File: src/rtl/mem_port_arbiter.sv
// rtl/mem_port_arbiter.sv - two-requester round-robin memory port arbiter with tag remapping
module mem_port_arbiter #(
    parameter int ADDR_W = 32,
    parameter int DATA_W = 32,
    parameter int ID_W   = 4
) (
    input  logic              clk,
    input  logic              rst,
    input  logic              r0_valid,
    input  logic              r0_rw,
    input  logic [ADDR_W-1:0] r0_addr,
    input  logic [DATA_W-1:0] r0_data,
    input  logic [ID_W-1:0]   r0_id,
    output logic              r0_grant,
    input  logic              r1_valid,
    input  logic              r1_rw,
    input  logic [ADDR_W-1:0] r1_addr,
    input  logic [DATA_W-1:0] r1_data,
    input  logic [ID_W-1:0]   r1_id,
    output logic              r1_grant,
    output logic              m_valid,
    output logic              m_rw,
    output logic [ADDR_W-1:0] m_addr,
    output logic [DATA_W-1:0] m_data,
    output logic [ID_W-1:0]   m_id,
    input  logic              m_stall,
    input  logic              m_ready,
    input  logic [DATA_W-1:0] m_rdata,
    input  logic [ID_W-1:0]   m_rid,
    output logic              rsp0_valid,
    output logic [DATA_W-1:0] rsp0_data,
    output logic [ID_W-1:0]   rsp0_id,
    output logic              rsp1_valid,
    output logic [DATA_W-1:0] rsp1_data,
    output logic [ID_W-1:0]   rsp1_id,
    output logic [ID_W:0]     outstanding,
    output logic              spurious
);
    localparam int DEPTH = 1 << ID_W;
    localparam logic [ID_W:0] CNT_ONE = {{ID_W{1'b0}}, 1'b1};

    logic [DEPTH-1:0] tag_valid;
    logic [DEPTH-1:0] tag_owner;
    logic [ID_W-1:0]  tag_id [DEPTH];
    logic             last_grant;

    logic             has_free;
    logic [ID_W-1:0]  free_tag;
    logic             can_issue;
    logic             grant_any;
    logic             rsp_hit;

    // Lowest free tag; a tag being freed this cycle is still marked valid, so it is never picked.
    always_comb begin
        free_tag = '0;
        for (int i = DEPTH - 1; i >= 0; i--) begin
            if (!tag_valid[i]) free_tag = ID_W'(i);
        end
    end

    assign has_free  = |(~tag_valid);
    assign can_issue = !m_stall && has_free;
    assign r0_grant  = can_issue && r0_valid && (!r1_valid || last_grant);
    assign r1_grant  = can_issue && r1_valid && (!r0_valid || !last_grant);
    assign grant_any = r0_grant || r1_grant;
    assign rsp_hit   = m_ready && tag_valid[m_rid];

    always_ff @(posedge clk) begin
        if (rst) begin
            tag_valid   <= '0;
            last_grant  <= 1'b1;
            m_valid     <= 1'b0;
            m_rw        <= 1'b0;
            m_addr      <= '0;
            m_data      <= '0;
            m_id        <= '0;
            rsp0_valid  <= 1'b0;
            rsp0_data   <= '0;
            rsp0_id     <= '0;
            rsp1_valid  <= 1'b0;
            rsp1_data   <= '0;
            rsp1_id     <= '0;
            outstanding <= '0;
            spurious    <= 1'b0;
        end else begin
            m_valid    <= grant_any;
            rsp0_valid <= rsp_hit && !tag_owner[m_rid];
            rsp1_valid <= rsp_hit && tag_owner[m_rid];
            spurious   <= m_ready && !tag_valid[m_rid];

            if (grant_any) begin
                m_rw                <= r1_grant ? r1_rw   : r0_rw;
                m_addr              <= r1_grant ? r1_addr : r0_addr;
                m_data              <= r1_grant ? r1_data : r0_data;
                m_id                <= free_tag;
                tag_valid[free_tag] <= 1'b1;
                tag_owner[free_tag] <= r1_grant;
                tag_id[free_tag]    <= r1_grant ? r1_id : r0_id;
                last_grant          <= r1_grant;
            end

            if (rsp_hit) begin
                tag_valid[m_rid] <= 1'b0;
                if (tag_owner[m_rid]) begin
                    rsp1_data <= m_rdata;
                    rsp1_id   <= tag_id[m_rid];
                end else begin
                    rsp0_data <= m_rdata;
                    rsp0_id   <= tag_id[m_rid];
                end
            end

            case ({grant_any, rsp_hit})
                2'b10:   outstanding <= outstanding + CNT_ONE;
                2'b01:   outstanding <= outstanding - CNT_ONE;
                default: outstanding <= outstanding;
            endcase
        end
    end
endmodule
File: config.mk
export PLATFORM = ihp-sg13g2
export DESIGN_NAME = mem_port_arbiter
export DESIGN_NICKNAME = d
export VERILOG_FILES = /design/src/rtl/mem_port_arbiter.sv
export SDC_FILE = /design/constraint.sdc
export NUM_CORES = 1
export LEC_CHECK = 0
export BUFFER_PORTS_ARGS = -buffer_cell sg13g2_buf_2
export CORE_MARGIN = 18
export CORE_UTILIZATION = 58
export DETAILED_ROUTE_END_ITERATION = 10
export GPL_ROUTABILITY_DRIVEN = 0
export PLACE_DENSITY = 0.88
export SLEW_MARGIN = 20
export SYNTH_ARGS = -nofsm -noshare
export SYNTH_HDL_FRONTEND = slang
export SYNTH_SLANG_ARGS = --single-unit
File: constraint.sdc
create_clock -name clk -period 3 [get_ports clk]
set_clock_uncertainty 0.15 [all_clocks]
set_input_delay 0.6 -clock clk [delete_from_list [all_inputs] [get_ports clk]]
set_output_delay 0.6 -clock clk [all_outputs]
set_load 0.03 [all_outputs]
==> impl_metrics.prom, run 1 <==
# TYPE chip_impl_metric gauge
chip_impl_info{name="result_of_the_run",value="finished clean"} 1
chip_impl_metric{name="ant_nets",unit=""} 0
chip_impl_info{name="cts_tree",value="built"} 1
chip_impl_info{name="most_area_hungry_cell_type_in_the_yosys_netlist",value="sg13g2_dfrbpq_1"} 1
chip_impl_metric{name="cap_viol_max_count",unit=""} 0
chip_impl_info{name="rr_startpoint",value="tag_valid[7]"} 1
chip_impl_metric{name="tap-cell-count",unit=""} 0
chip_impl_metric{name="initial_utilization",unit="%"} 58.63
chip_impl_metric{name="fin_crit_sh",unit="%"} 77.81
chip_impl_metric{name="grt_first_pass_wirelength",unit="mm"} 75.90
chip_impl_metric{name="clk_pin_slew_worst_paths",unit="ns"} 0.02
chip_impl_metric{name="synthesis.area",unit="um^2"} 21920
chip_impl_metric{name="drc",unit=""} 0
chip_impl_metric{name="report.final.slew_viol_count",unit=""} 0
chip_impl_metric{name="drt_iter0_markers",unit=""} 686
chip_impl_metric{name="num_antenna_cells",unit=""} 0
chip_impl_metric{name="gr-total-overflow",unit=""} 0
chip_impl_metric{name="total_iterations_of_the_first_detailed_routing_run",unit=""} 5
chip_impl_info{name="worst_path_most_repeated_cell",value="sg13g2_buf_1"} 1
chip_impl_metric{name="via_count",unit=""} 10400
chip_impl_metric{name="first_global_vias",unit=""} 10150
chip_impl_metric{name="setup_tns_final",unit="ns"} 0
chip_impl_metric{name="synth.yosys.warnings",unit=""} 1
chip_impl_metric{name="drt-vias-per-instance",unit=""} 5.884
chip_impl_metric{name="cp_data_arrival_time",unit="ns"} 2.35
chip_impl_metric{name="cp_max_fo",unit=""} 8
chip_impl_metric{name="cts.repair_timing.setup_buffer_count",unit=""} 0
chip_impl_metric{name="grt_max_degree",unit=""} 9
chip_impl_metric{name="postCtsHoldBufs",unit=""} 0
chip_impl_metric{name="period_minus_slack",unit="ns"} 2.334
chip_impl_metric{name="clkSinkCount",unit=""} 247
chip_impl_metric{name="cellPowerDensity",unit="nW/um^2"} 284.7
chip_impl_info{name="hold_path.class",value="reg -> reg"} 1
chip_impl_metric{name="ff_latch_area",unit="um^2"} 12100
chip_impl_metric{name="synthesis.instances",unit=""} 1149
chip_impl_metric{name="worst_tran_pin_value",unit="ns"} 0.6865
chip_impl_info{name="netlist_top_cells_area",value="sg13g2_dfrbpq_1, sg13g2_a21oi_1, sg13g2_mux2_1"} 1
chip_impl_metric{name="rows",unit=""} 51
chip_impl_metric{name="critical_path_required",unit="ns"} 3.02
chip_impl_metric{name="number_of_antenna_violations_at_the_first_check_in_global_routing",unit=""} 0
chip_impl_metric{name="power_leakage",unit="nW"} 786.8
chip_impl_metric{name="whs_path_depth",unit=""} 2
chip_impl_metric{name="maximum_frequency_from_static_timing_analysis",unit="GHz"} 0.4284
chip_impl_metric{name="hold_viol",unit=""} 0
chip_impl_metric{name="top_level_ports",unit=""} 332
chip_impl_metric{name="cts_buffer_depth",unit=""} 3
chip_impl_metric{name="grt.total_usage",unit="%"} 12.33
chip_impl_info{name="criticalPathCategory",value="reg -> reg"} 1
chip_impl_info{name="critical_path.slowest_cell",value="sg13g2_nand4_1"} 1
chip_impl_metric{name="ir_worst_vdd",unit="V"} 0.005919
chip_impl_metric{name="clkLatencyLatePin",unit="ns"} 0.29
chip_impl_info{name="crit_path_end",value="m_addr[0]"} 1
chip_impl_metric{name="dp_hpwl",unit="mm"} 41.00
chip_impl_metric{name="wl_per_cell",unit="um"} 29.31
chip_impl_metric{name="pins_over_their_fanout_limit",unit=""} 0
chip_impl_info{name="synth_most_common_cell",value="sg13g2_dfrbpq_1"} 1
chip_impl_metric{name="setup.reg_to_reg.worst_slack",unit="ns"} 0.67
chip_impl_metric{name="layoutNonFillerInstCount",unit=""} 1767
chip_impl_metric{name="ys_ff_latch",unit=""} 247
chip_impl_info{name="synthFlopType",value="sg13g2_dfrbpq_1"} 1
chip_impl_metric{name="tritoncts.num_buffers",unit=""} 40
chip_impl_metric{name="place.port_buffers",unit=""} 331
chip_impl_metric{name="area_of_the_multi_input_gates",unit="um^2"} 8482
chip_impl_info{name="r2r_end",value="m_addr[0]"} 1
chip_impl_metric{name="yosysSeqAreaShare",unit="%"} 55.21
chip_impl_metric{name="x_dimension_of_the_die",unit="um"} 230.4
chip_impl_info{name="grt_setup_unrepaired",value="no"} 1
chip_impl_metric{name="timing.slew.headroom",unit="%"} 72.62
chip_impl_metric{name="route.final.wire_length",unit="mm"} 51.79
chip_impl_metric{name="core-area",unit="um^2"} 37380
chip_impl_metric{name="dieArea",unit="um^2"} 53080
chip_impl_metric{name="avgSynthCellArea",unit="um^2"} 19.08
chip_impl_metric{name="number_of_nets_in_the_final_layout",unit=""} 1947
chip_impl_metric{name="timing.critical_path.slowest_cell_delay",unit="ns"} 0.30
chip_impl_metric{name="report.power.total",unit="mW"} 7.957
chip_impl_info{name="worstSetupEndpointType",value="register"} 1
chip_impl_metric{name="layout-area-overhead-vs-synth",unit="%"} 27.51
chip_impl_info{name="cp_cell_sequence",value="nand4_1, nor2_1, a21oi_2, nand2_2, buf_1, buf_1, buf_1, buf_1, buf_1, o21ai_1, a21oi_1"} 1
chip_impl_metric{name="yosys.cell_types.count",unit=""} 33
chip_impl_metric{name="yosys.area.top_type_share",unit="%"} 55.21
chip_impl_metric{name="ff2ff_path_depth",unit=""} 11
chip_impl_metric{name="final_util",unit="%"} 74.76
chip_impl_metric{name="drive_gt1_share",unit="%"} 21.56
chip_impl_metric{name="die_h",unit="um"} 230.4
chip_impl_info{name="worst_setup_path_start_kind",value="register"} 1
chip_impl_metric{name="fill_cells",unit=""} 1528
chip_impl_metric{name="ctsHtreeMaxLevel",unit=""} 3
chip_impl_metric{name="cts.repair.resized",unit=""} 0
chip_impl_metric{name="placed_cells",unit=""} 1725
chip_impl_info{name="synth.cells.most_frequent",value="sg13g2_dfrbpq_1, sg13g2_a21oi_1, sg13g2_nand2_1"} 1
chip_impl_metric{name="report.final.setup_viol",unit=""} 0
chip_impl_info{name="cts.root.buffer_cell",value="sg13g2_buf_8"} 1
chip_impl_info{name="worstSetupStartpoint",value="tag_valid[7]"} 1
[worst min path at each step]
stage	start	endpoint	slack (ns)
6_report	rsp0_data[24]	rsp0_data[24]	0.15
5_1_grt	rsp0_data[24]	rsp0_data[24]	0.16
4_1_cts	rsp0_data[24]	rsp0_data[24]	0.15
2_1_floorplan	tag_owner[3]	tag_owner[3]	0.11
3_3_place_gp	tag_owner[3]	tag_owner[3]	0.14
3_5_place_dp	rsp1_data[18]	rsp1_data[18]	0.14
[where the power goes]
part | switching (mW) | internal [mW] | total, mW
combinational | 0.335 | 0.251 | 0.586
sequential | 0.0426 | 4.61 | 4.65
clock | 0.952 | 1.77 | 2.72
[cell usage in the layout (no fill, tap or decap)]
cell type and count:
sg13g2_nor4_1 2, sg13g2_nand2b_1 12, sg13g2_buf_8 9, sg13g2_buf_1 114, sg13g2_nand2_2 2, sg13g2_nor2_1 24, sg13g2_nand3_1 8, sg13g2_inv_4 1
sg13g2_dfrbpq_1 247, sg13g2_or2_1 5, sg13g2_nor3_1 4, sg13g2_tiehi 247, sg13g2_nor2_2 2, sg13g2_or3_1 1, sg13g2_a221oi_1 4, sg13g2_nand4_1 8
sg13g2_and3_1 1, sg13g2_and2_1 18, sg13g2_buf_16 32, sg13g2_xnor2_1 5, sg13g2_buf_2 333, sg13g2_o21ai_1 80, sg13g2_a21oi_2 1, sg13g2_mux2_1 93
sg13g2_nand2_1 157, sg13g2_nand3b_1 1, sg13g2_a21oi_1 229, sg13g2_a21o_1 1, sg13g2_inv_1 9, sg13g2_nor3_2 1, sg13g2_and4_1 4, sg13g2_nor2b_1 84
sg13g2_mux4_1 28
[area by class of cell]
type,instances,share of cell area [%]
sequential,247,43.30
multi-input combinational,775,30.35
timing repair buffer,447,13.77
tie,247,6.414
clock buffer,41,5.953
inverter,9,0.1948
clock inverter,1,0.01948
[per-layer routing]
metal	global-route usage [%]	wire (um)	vias up
Metal1	-	-	5168
Metal2	31.92	27230	4829
Metal3	18.52	22040	392
Metal4	0.3303	2497	8
Metal5	0	23	-
[state kept, by name, summed over array words and instances (netlist names)]
register / count
last_grant: 1
m_addr: 32
m_data: 32
m_id: 4
m_rw: 1
m_valid: 1
outstanding: 5
rsp0_data: 32
rsp0_id: 4
rsp0_valid: 1
rsp1_data: 32
rsp1_id: 4
rsp1_valid: 1
spurious: 1
tag_id: 64
tag_owner: 16
tag_valid: 16
[stage by stage]
stage | cell area, um^2 | hold slack [ns] | worst slack [ns]
6_report | 27950 | 0.1478 | 0.6658
5_1_grt | 27950 | 0.1603 | 0.4697
4_1_cts | 27950 | 0.1470 | 0.6987
3_5_place_dp | 26280 | 0.1412 | 0.4866
3_3_place_gp | 26280 | 0.1356 | 0.6046
2_1_floorplan | 23700 | 0.1125 | 0.9368
[critical path, delay by kind of cell, from the launching register on]
family	cells	cell delay [ns]
buffers and inverters	5	0.91
DFF	1	0.23
AOI/OAI and AO/OA	3	0.27
and+or+nand+nor	3	0.65
[logic make-up after synthesis]
family          count (synthesis)  synth area share [%]
flops                         247                 55.21
other cells                     1               0.03311
buf+inv                       126                 6.060
mux                           121                 12.57
simple gates                  334                 12.62
xor+xnor                        5                0.3311
compound gates                315                 13.18
No activity file was read; power rests on OpenSTA's default activity.
==> inputs of run 2 (changes only) <==
--- a/config.mk
+++ b/config.mk
@@ -7,10 +7,10 @@
 export LEC_CHECK = 0
 export BUFFER_PORTS_ARGS = -buffer_cell sg13g2_buf_2
 export CORE_MARGIN = 18
-export CORE_UTILIZATION = 58
+export CORE_UTILIZATION = 54
 export DETAILED_ROUTE_END_ITERATION = 10
 export GPL_ROUTABILITY_DRIVEN = 0
-export PLACE_DENSITY = 0.88
+export PLACE_DENSITY = 0.82
 export SLEW_MARGIN = 20
 export SYNTH_ARGS = -nofsm -noshare
 export SYNTH_HDL_FRONTEND = slang
==> constraint.sdc (replaced) <==
create_clock -name clk -period 2.15 [get_ports clk]
set_clock_uncertainty 0.15 [all_clocks]
set_input_delay 0.43 -clock clk [delete_from_list [all_inputs] [get_ports clk]]
set_output_delay 0.43 -clock clk [all_outputs]
set_load 0.03 [all_outputs]
==> run 2 against run 1 <==
- clock-buffer cell count unchanged
- clock power rose by 40%
- hold slack got worse by 0.0034 ns
- non-clock buffer count up 29
- wire length down 0.37%
- critical path depth down 4
- flip-flop and latch count unchanged
- register-to-register slack worse by 0.50 ns
- total power up 40%
- critical path type is now reg -> out
- largest cell class unchanged
==> impl_metrics.prom, run 2 (same netlist as run 1, synthesis figures left out) <==
# TYPE chip_impl_metric gauge
chip_impl_info{name="top_register",value="tag_id"} 1
chip_impl_metric{name="whs_path_depth",unit=""} 2
chip_impl_metric{name="grt_use_metal3",unit="%"} 17.32
chip_impl_metric{name="hold_viol",unit=""} 0
chip_impl_metric{name="tap-cell-count",unit=""} 0
chip_impl_metric{name="metal3RoutedLength",unit="mm"} 21.93
chip_impl_metric{name="drt-vias-per-instance",unit=""} 5.681
chip_impl_metric{name="layout-area-overhead-vs-synth",unit="%"} 28.92
chip_impl_metric{name="grt_use_metal4",unit="%"} 0.6723
chip_impl_metric{name="largest_reg_flops",unit=""} 64
chip_impl_metric{name="setup_ws",unit="ns"} 0.1355
chip_impl_info{name="grt_busiest_layer",value="Metal2"} 1
chip_impl_metric{name="ctsHtreeMaxLevel",unit=""} 3
chip_impl_info{name="cts_tree",value="built"} 1
chip_impl_metric{name="maximum_frequency_from_static_timing_analysis",unit="GHz"} 0.4964
chip_impl_info{name="most-common-layout-cells",value="sg13g2_buf_2, sg13g2_tiehi, sg13g2_dfrbpq_1"} 1
chip_impl_metric{name="report.final.setup_viol",unit=""} 0
chip_impl_metric{name="die_h",unit="um"} 237.5
chip_impl_metric{name="fin_crit_sh",unit="%"} 93.70
chip_impl_metric{name="preCtsSetupSlack",unit="ns"} 0.009203
chip_impl_metric{name="initial_utilization",unit="%"} 54.40
chip_impl_info{name="cts.root.buffer_cell",value="sg13g2_buf_8"} 1
chip_impl_metric{name="cp_data_arrival_time",unit="ns"} 1.43
chip_impl_metric{name="total_iterations_of_the_first_detailed_routing_run",unit=""} 5
chip_impl_metric{name="place.port_buffers",unit=""} 331
chip_impl_info{name="rr_startpoint",value="tag_valid[2]"} 1
chip_impl_metric{name="rows",unit=""} 53
chip_impl_info{name="grt_setup_unrepaired",value="no"} 1
chip_impl_metric{name="drc",unit=""} 0
chip_impl_metric{name="cellPowerDensity",unit="nW/um^2"} 393.8
chip_impl_metric{name="ant_nets",unit=""} 0
chip_impl_info{name="hold_end",value="rsp0_id[1]"} 1
chip_impl_metric{name="clk_pin_slew_worst_paths",unit="ns"} 0.03
chip_impl_metric{name="grt_max_degree",unit=""} 9
chip_impl_metric{name="period_minus_slack",unit="ns"} 2.015
chip_impl_metric{name="power_leakage",unit="nW"} 945.4
chip_impl_metric{name="placed_cells",unit=""} 1748
chip_impl_metric{name="cts_buffer_depth",unit=""} 3
chip_impl_metric{name="postCtsHoldBufs",unit=""} 0
chip_impl_metric{name="critical_path_required",unit="ns"} 1.57
chip_impl_metric{name="report.power.total",unit="mW"} 11.13
chip_impl_metric{name="ff2ff_path_depth",unit=""} 11
chip_impl_metric{name="grt_first_pass_wirelength",unit="mm"} 75.55
chip_impl_metric{name="core-area",unit="um^2"} 40290
chip_impl_info{name="critical_path.slowest_cell",value="sg13g2_dfrbpq_1"} 1
chip_impl_metric{name="timing.slew.headroom",unit="%"} 86.21
chip_impl_metric{name="metal2Wirelength",unit="mm"} 27.69
chip_impl_metric{name="top_level_ports",unit=""} 332
chip_impl_metric{name="worst_tran_pin_value",unit="ns"} 0.3457
chip_impl_info{name="worstSetupStartpoint",value="tag_valid[15]"} 1
chip_impl_metric{name="drive_gt1_share",unit="%"} 22.27
chip_impl_metric{name="layoutNonFillerInstCount",unit=""} 1796
chip_impl_info{name="worst_setup_path_start_kind",value="register"} 1
chip_impl_metric{name="num_antenna_cells",unit=""} 0
chip_impl_info{name="worstSetupEndpointType",value="output port"} 1
chip_impl_info{name="hold_start",value="rsp0_id[1]"} 1
chip_impl_metric{name="setup.reg_to_reg.worst_slack",unit="ns"} 0.17
chip_impl_metric{name="final_util",unit="%"} 70.13
chip_impl_metric{name="cap_viol_max_count",unit=""} 0
chip_impl_metric{name="drt_iter0_markers",unit=""} 589
chip_impl_metric{name="pins_over_their_fanout_limit",unit=""} 0
chip_impl_metric{name="route.final.wire_length",unit="mm"} 51.59
chip_impl_metric{name="clkLatencyLatePin",unit="ns"} 0.29
chip_impl_metric{name="wl_metal4",unit="mm"} 1.946
chip_impl_info{name="cp_cell_sequence",value="nand4_1, nor2_2, a21oi_2, nand2_2, inv_4, buf_1, buf_2"} 1
chip_impl_info{name="r2r_end",value="rsp0_data[22]"} 1
chip_impl_metric{name="number_of_nets_in_the_final_layout",unit=""} 1976
chip_impl_metric{name="gr-total-overflow",unit=""} 0
chip_impl_metric{name="timing.critical_path.slowest_cell_delay",unit="ns"} 0.23
chip_impl_metric{name="tritoncts.num_buffers",unit=""} 40
chip_impl_info{name="layout_commonest_cell",value="sg13g2_buf_2"} 1
chip_impl_metric{name="x_dimension_of_the_die",unit="um"} 237.5
chip_impl_metric{name="ir_worst_vdd",unit="V"} 0.01498
chip_impl_metric{name="clkSinkCount",unit=""} 247
chip_impl_metric{name="report.final.slew_viol_count",unit=""} 0
chip_impl_metric{name="number_of_antenna_violations_at_the_first_check_in_global_routing",unit=""} 0
chip_impl_metric{name="dieArea",unit="um^2"} 56390
chip_impl_info{name="result_of_the_run",value="finished clean"} 1
chip_impl_metric{name="via_count",unit=""} 10200
chip_impl_metric{name="first_global_vias",unit=""} 10280
chip_impl_metric{name="dp_hpwl",unit="mm"} 41.31
chip_impl_metric{name="grt_util_metal2",unit="%"} 29.58
chip_impl_metric{name="cp_max_fo",unit=""} 6
chip_impl_metric{name="setup_tns_final",unit="ns"} 0
chip_impl_metric{name="wl_per_cell",unit="um"} 28.73
chip_impl_info{name="criticalPathCategory",value="reg -> out"} 1
chip_impl_info{name="hold_path.class",value="reg -> reg"} 1
chip_impl_metric{name="grt.total_usage",unit="%"} 11.56
==> run 2: changes by cell type in the layout (fill, tap and decap cells not counted), sizes merged <==
cell	before	now
buf	488	517
==> run 2: layer usage <==
metal / share of wire (%) / up-vias
Metal5: 0.041 / -
Metal4: 3.8 / 2
Metal3: 43 / 275
Metal2: 54 / 4693
Metal1: - / 5233
==> run 2: how the worst max path moves through the flow <==
stage | slack, ns | depth (start not counted) | end
2_1_floorplan | 0.29 | 12 | rsp0_data[10]
3_3_place_gp | 0.15 | 11 | rsp0_data[4]
3_5_place_dp | 0.009 | 12 | rsp0_data[22]
4_1_cts | 0.004 | 6 | r0_grant
5_1_grt | 0.004 | 7 | r1_grant
6_report | 0.14 | 7 | r1_grant
==> run 2: final cells by class <==
class	instances	area, um^2
Clock buffer	41	1664
Clock inverter	1	5.443
Fill cell	1786	12030
Inverter	9	54.43
Multi-Input combinational cell	775	8488
Sequential cell	247	12100
Tie cell	247	1793
Timing Repair Buffer	476	4150
==> run 2: worst max-delay path, delay by kind of cell (launching register included) <==
family,cells,cell delay (ns)
buffers and inverters,3,0.34
flip-flops,1,0.23
AND/OR/NAND/NOR,3,0.47
AO/OA/AOI/OAI,1,0.11
==> run 2: per-stage QoR <==
stage	cell area, um^2	hold WS, ns
after floorplan	23700	0.1125
after global placement	26530	0.1351
after detailed placement	26540	0.1397
after CTS	28210	0.1470
after global routing	28260	0.1434
final	28260	0.1444
==> run 2: where the power goes <==
group	switching (mW)	total (mW)	internal, mW
logic	0.463	0.820	0.357
clock network	1.35	3.82	2.47
registers	0.0587	6.49	6.43
total	1.87	11.1	9.25
==> run 2: repair_timing <==
| action | in CTS | in global routing |
|---|---|---|
| setup buffers | 1 | 5 |
| pin swaps | 1 | 3 |
| setup endpoints to repair | 2 | 2 |
| resized for setup | 0 | 4 |
==> inputs of run 3 (changes only) <==
--- a/config.mk
+++ b/config.mk
@@ -7,10 +7,11 @@
 export LEC_CHECK = 0
 export BUFFER_PORTS_ARGS = -buffer_cell sg13g2_buf_2
 export CORE_MARGIN = 18
-export CORE_UTILIZATION = 54
+export CORE_UTILIZATION = 55
+export CTS_BUF_LIST = sg13g2_buf_4
 export DETAILED_ROUTE_END_ITERATION = 10
 export GPL_ROUTABILITY_DRIVEN = 0
-export PLACE_DENSITY = 0.82
+export PLACE_DENSITY = 0.83
 export SLEW_MARGIN = 20
 export SYNTH_ARGS = -nofsm -noshare
 export SYNTH_HDL_FRONTEND = slang
==> run 3 against run 2 <==
- flip-flop and latch count is the same
- total power down 16%
- global-route usage down 0.061 points
- utilization up 0.17 points
- fmax fell by 0.92%
- wire length is 2.4% lower
- critical path depth shrank 1
- non-clock buffer count decreased by 2
- sequential power decreased by 0.6%
- hold slack worse by 0.075 ns
- die area down 1.5%
- first-iteration DRC count is 22% higher
- critical endpoint is now r0_grant
==> impl_metrics.prom, run 3 (same netlist as run 1, synthesis figures left out) <==
# TYPE chip_impl_metric gauge
chip_impl_info{name="crit_path_end",value="r0_grant"} 1
chip_impl_metric{name="standard_cell_area_after_detailed_placement",unit="um^2"} 26510
chip_impl_info{name="layout_commonest_cell",value="sg13g2_buf_2"} 1
chip_impl_metric{name="cp_data_arrival_time",unit="ns"} 1.45
chip_impl_metric{name="metal3RoutedLength",unit="mm"} 21.90
chip_impl_metric{name="total_iterations_of_the_first_detailed_routing_run",unit=""} 4
chip_impl_info{name="cts.root.buffer_cell",value="sg13g2_buf_4"} 1
chip_impl_info{name="worst_setup_path_start_kind",value="register"} 1
chip_impl_metric{name="cts_buffer_depth",unit=""} 3
chip_impl_metric{name="whs_path_depth",unit=""} 3
chip_impl_metric{name="tap-cell-count",unit=""} 0
chip_impl_metric{name="route.final.wire_length",unit="mm"} 50.37
chip_impl_metric{name="hold_viol",unit=""} 0
chip_impl_metric{name="largest_reg_flops",unit=""} 64
chip_impl_metric{name="gr-total-overflow",unit=""} 0
chip_impl_metric{name="report.final.slew_viol_count",unit=""} 0
chip_impl_info{name="r2r_end",value="tag_id[14][3]"} 1
chip_impl_metric{name="setup_tns_final",unit="ns"} 0
chip_impl_metric{name="die_h",unit="um"} 235.6
chip_impl_metric{name="wl_per_cell",unit="um"} 27.56
chip_impl_metric{name="postCtsHoldBufs",unit=""} 0
chip_impl_metric{name="timing.critical_path.slowest_cell_delay",unit="ns"} 0.23
chip_impl_metric{name="fin_crit_sh",unit="%"} 94.57
chip_impl_metric{name="ff2ff_path_depth",unit=""} 7
chip_impl_info{name="criticalPathCategory",value="reg -> out"} 1
chip_impl_metric{name="setup_ws",unit="ns"} 0.1168
chip_impl_metric{name="core-area",unit="um^2"} 39150
chip_impl_metric{name="drc",unit=""} 0
chip_impl_metric{name="top_level_ports",unit=""} 332
chip_impl_metric{name="grt_first_pass_wirelength",unit="mm"} 74.31
chip_impl_metric{name="worst_tran_pin_value",unit="ns"} 0.3640
chip_impl_metric{name="tritoncts.num_buffers",unit=""} 51
chip_impl_metric{name="drive_gt1_share",unit="%"} 22.92
chip_impl_metric{name="preCtsSetupSlack",unit="ns"} 0.03883
chip_impl_metric{name="clkSinkCount",unit=""} 247
chip_impl_metric{name="layout-area-overhead-vs-synth",unit="%"} 25.60
chip_impl_info{name="result_of_the_run",value="finished clean"} 1
chip_impl_metric{name="timing.slew.headroom",unit="%"} 85.48
chip_impl_metric{name="grt.total_usage",unit="%"} 11.50
chip_impl_metric{name="drt_iter0_markers",unit=""} 721
chip_impl_metric{name="number_of_nets_in_the_final_layout",unit=""} 1985
chip_impl_metric{name="number_of_antenna_violations_at_the_first_check_in_global_routing",unit=""} 0
chip_impl_info{name="worstSetupStartpoint",value="tag_valid[14]"} 1
chip_impl_info{name="cts_tree",value="built"} 1
chip_impl_info{name="hold_path.class",value="in -> reg"} 1
chip_impl_metric{name="first_global_vias",unit=""} 10320
chip_impl_metric{name="wl_metal4",unit="mm"} 1.771
chip_impl_metric{name="final_area",unit="um^2"} 27530
chip_impl_metric{name="maximum_frequency_from_static_timing_analysis",unit="GHz"} 0.4918
chip_impl_metric{name="critical_path_required",unit="ns"} 1.57
chip_impl_info{name="cp_cell_sequence",value="nand4_1, nor2_2, a21oi_2, and2_2, nor2b_1, buf_2"} 1
chip_impl_metric{name="num_antenna_cells",unit=""} 0
chip_impl_metric{name="final_util",unit="%"} 70.31
chip_impl_metric{name="drt-vias-per-instance",unit=""} 5.536
chip_impl_metric{name="ant_nets",unit=""} 0
chip_impl_metric{name="rows",unit=""} 52
chip_impl_metric{name="clk_pin_slew_worst_paths",unit="ns"} 0.05
chip_impl_metric{name="dp_hpwl",unit="mm"} 41.35
chip_impl_metric{name="via_count",unit=""} 10120
chip_impl_info{name="worstSetupEndpointType",value="output port"} 1
chip_impl_metric{name="pins_over_their_fanout_limit",unit=""} 0
chip_impl_metric{name="metal2Wirelength",unit="mm"} 26.70
chip_impl_metric{name="hold-worst-slack",unit="ns"} 0.06962
chip_impl_metric{name="ctsHtreeMaxLevel",unit=""} 3
chip_impl_metric{name="dieArea",unit="um^2"} 55520
chip_impl_info{name="top_register",value="tag_id"} 1
chip_impl_metric{name="clkLatencyLatePin",unit="ns"} 0.40
chip_impl_info{name="critical_path.slowest_cell",value="sg13g2_dfrbpq_1"} 1
chip_impl_metric{name="cap_viol_max_count",unit=""} 0
chip_impl_metric{name="period_minus_slack",unit="ns"} 2.033
chip_impl_metric{name="cp_max_fo",unit=""} 5
chip_impl_metric{name="power_leakage",unit="nW"} 874.3
chip_impl_metric{name="ir_worst_vdd",unit="V"} 0.007262
chip_impl_info{name="rr_startpoint",value="tag_valid[4]"} 1
chip_impl_metric{name="report.final.setup_viol",unit=""} 0
chip_impl_metric{name="x_dimension_of_the_die",unit="um"} 235.6
chip_impl_metric{name="setup.reg_to_reg.worst_slack",unit="ns"} 0.17
chip_impl_metric{name="grt_max_degree",unit=""} 9
chip_impl_metric{name="place.port_buffers",unit=""} 331
chip_impl_metric{name="initial_utilization",unit="%"} 55.98
chip_impl_metric{name="cellPowerDensity",unit="nW/um^2"} 341.2
chip_impl_info{name="most-common-layout-cells",value="sg13g2_buf_2, sg13g2_tiehi, sg13g2_dfrbpq_1"} 1
## run 3: cell count changes in the layout (fill, tap and decap cells not counted), sizes merged
cell	before	now
buf	517	531
inv	10	28
## run 3: per-stage QoR
step | std cells | power [mW]
after floorplan | 1395 | 7.030
after detailed placement | 1744 | 7.328
after global routing | 1828 | 9.665
after global placement | 1744 | 7.306
after CTS | 1823 | 9.386
final | 1828 | 9.393
## run 3: area by class of cell
class,count,area [um^2]
clock buffer,57,827.4
clock inverter,19,117.9
fill,1843,11630
inverter,9,54.43
multi-input combinational,775,8488
sequential,247,12110
tie,247,1793
timing repair buffer,474,4140
## run 3: timing repair
item                       in CTS  in global routing
cloned                          0                  0
setup buffers                   3                  5
gates resized for setup         1                  5
pin swaps                       3                  8
setup endpoints to repair       2                  2
## run 3: worst min path at each step
| stage | slack, ns | to | start |
|---|---|---|---|
| 2_1_floorplan | 0.11 | tag_owner[3] | tag_owner[3] |
| 3_3_place_gp | 0.13 | rsp0_id[1] | rsp0_id[1] |
| 3_5_place_dp | 0.14 | rsp0_id[2] | rsp0_id[2] |
| 4_1_cts | 0.05 | rsp1_data[2] | m_rdata[2] |
| 5_1_grt | 0.01 | rsp1_data[2] | m_rdata[2] |
| 6_report | 0.07 | rsp0_data[25] | m_rdata[25] |
## run 3: where the power goes
part,total (mW),switching [mW],internal [mW]
registers,6.45,0.0559,6.39
logic,0.813,0.459,0.354
clock network,2.13,1.12,1.01
total,9.39,1.64,7.75
## run 3: worst max-delay path: cells and delay by family, from the launching register on
family,cells,cell delay (ns)
flip-flops,1,0.23
AND/OR/NAND/NOR,4,0.58
buffers and inverters,1,0.12
AO/OA/AOI/OAI,1,0.15
## run 3: routing by layer
layer,up-vias,share of wire [%],GRT usage (%)
Metal1,5267,-,-
Metal2,4613,53,28.93
Metal3,239,43,17.72
Metal4,0,3.5,0.5499
Metal5,-,0,0
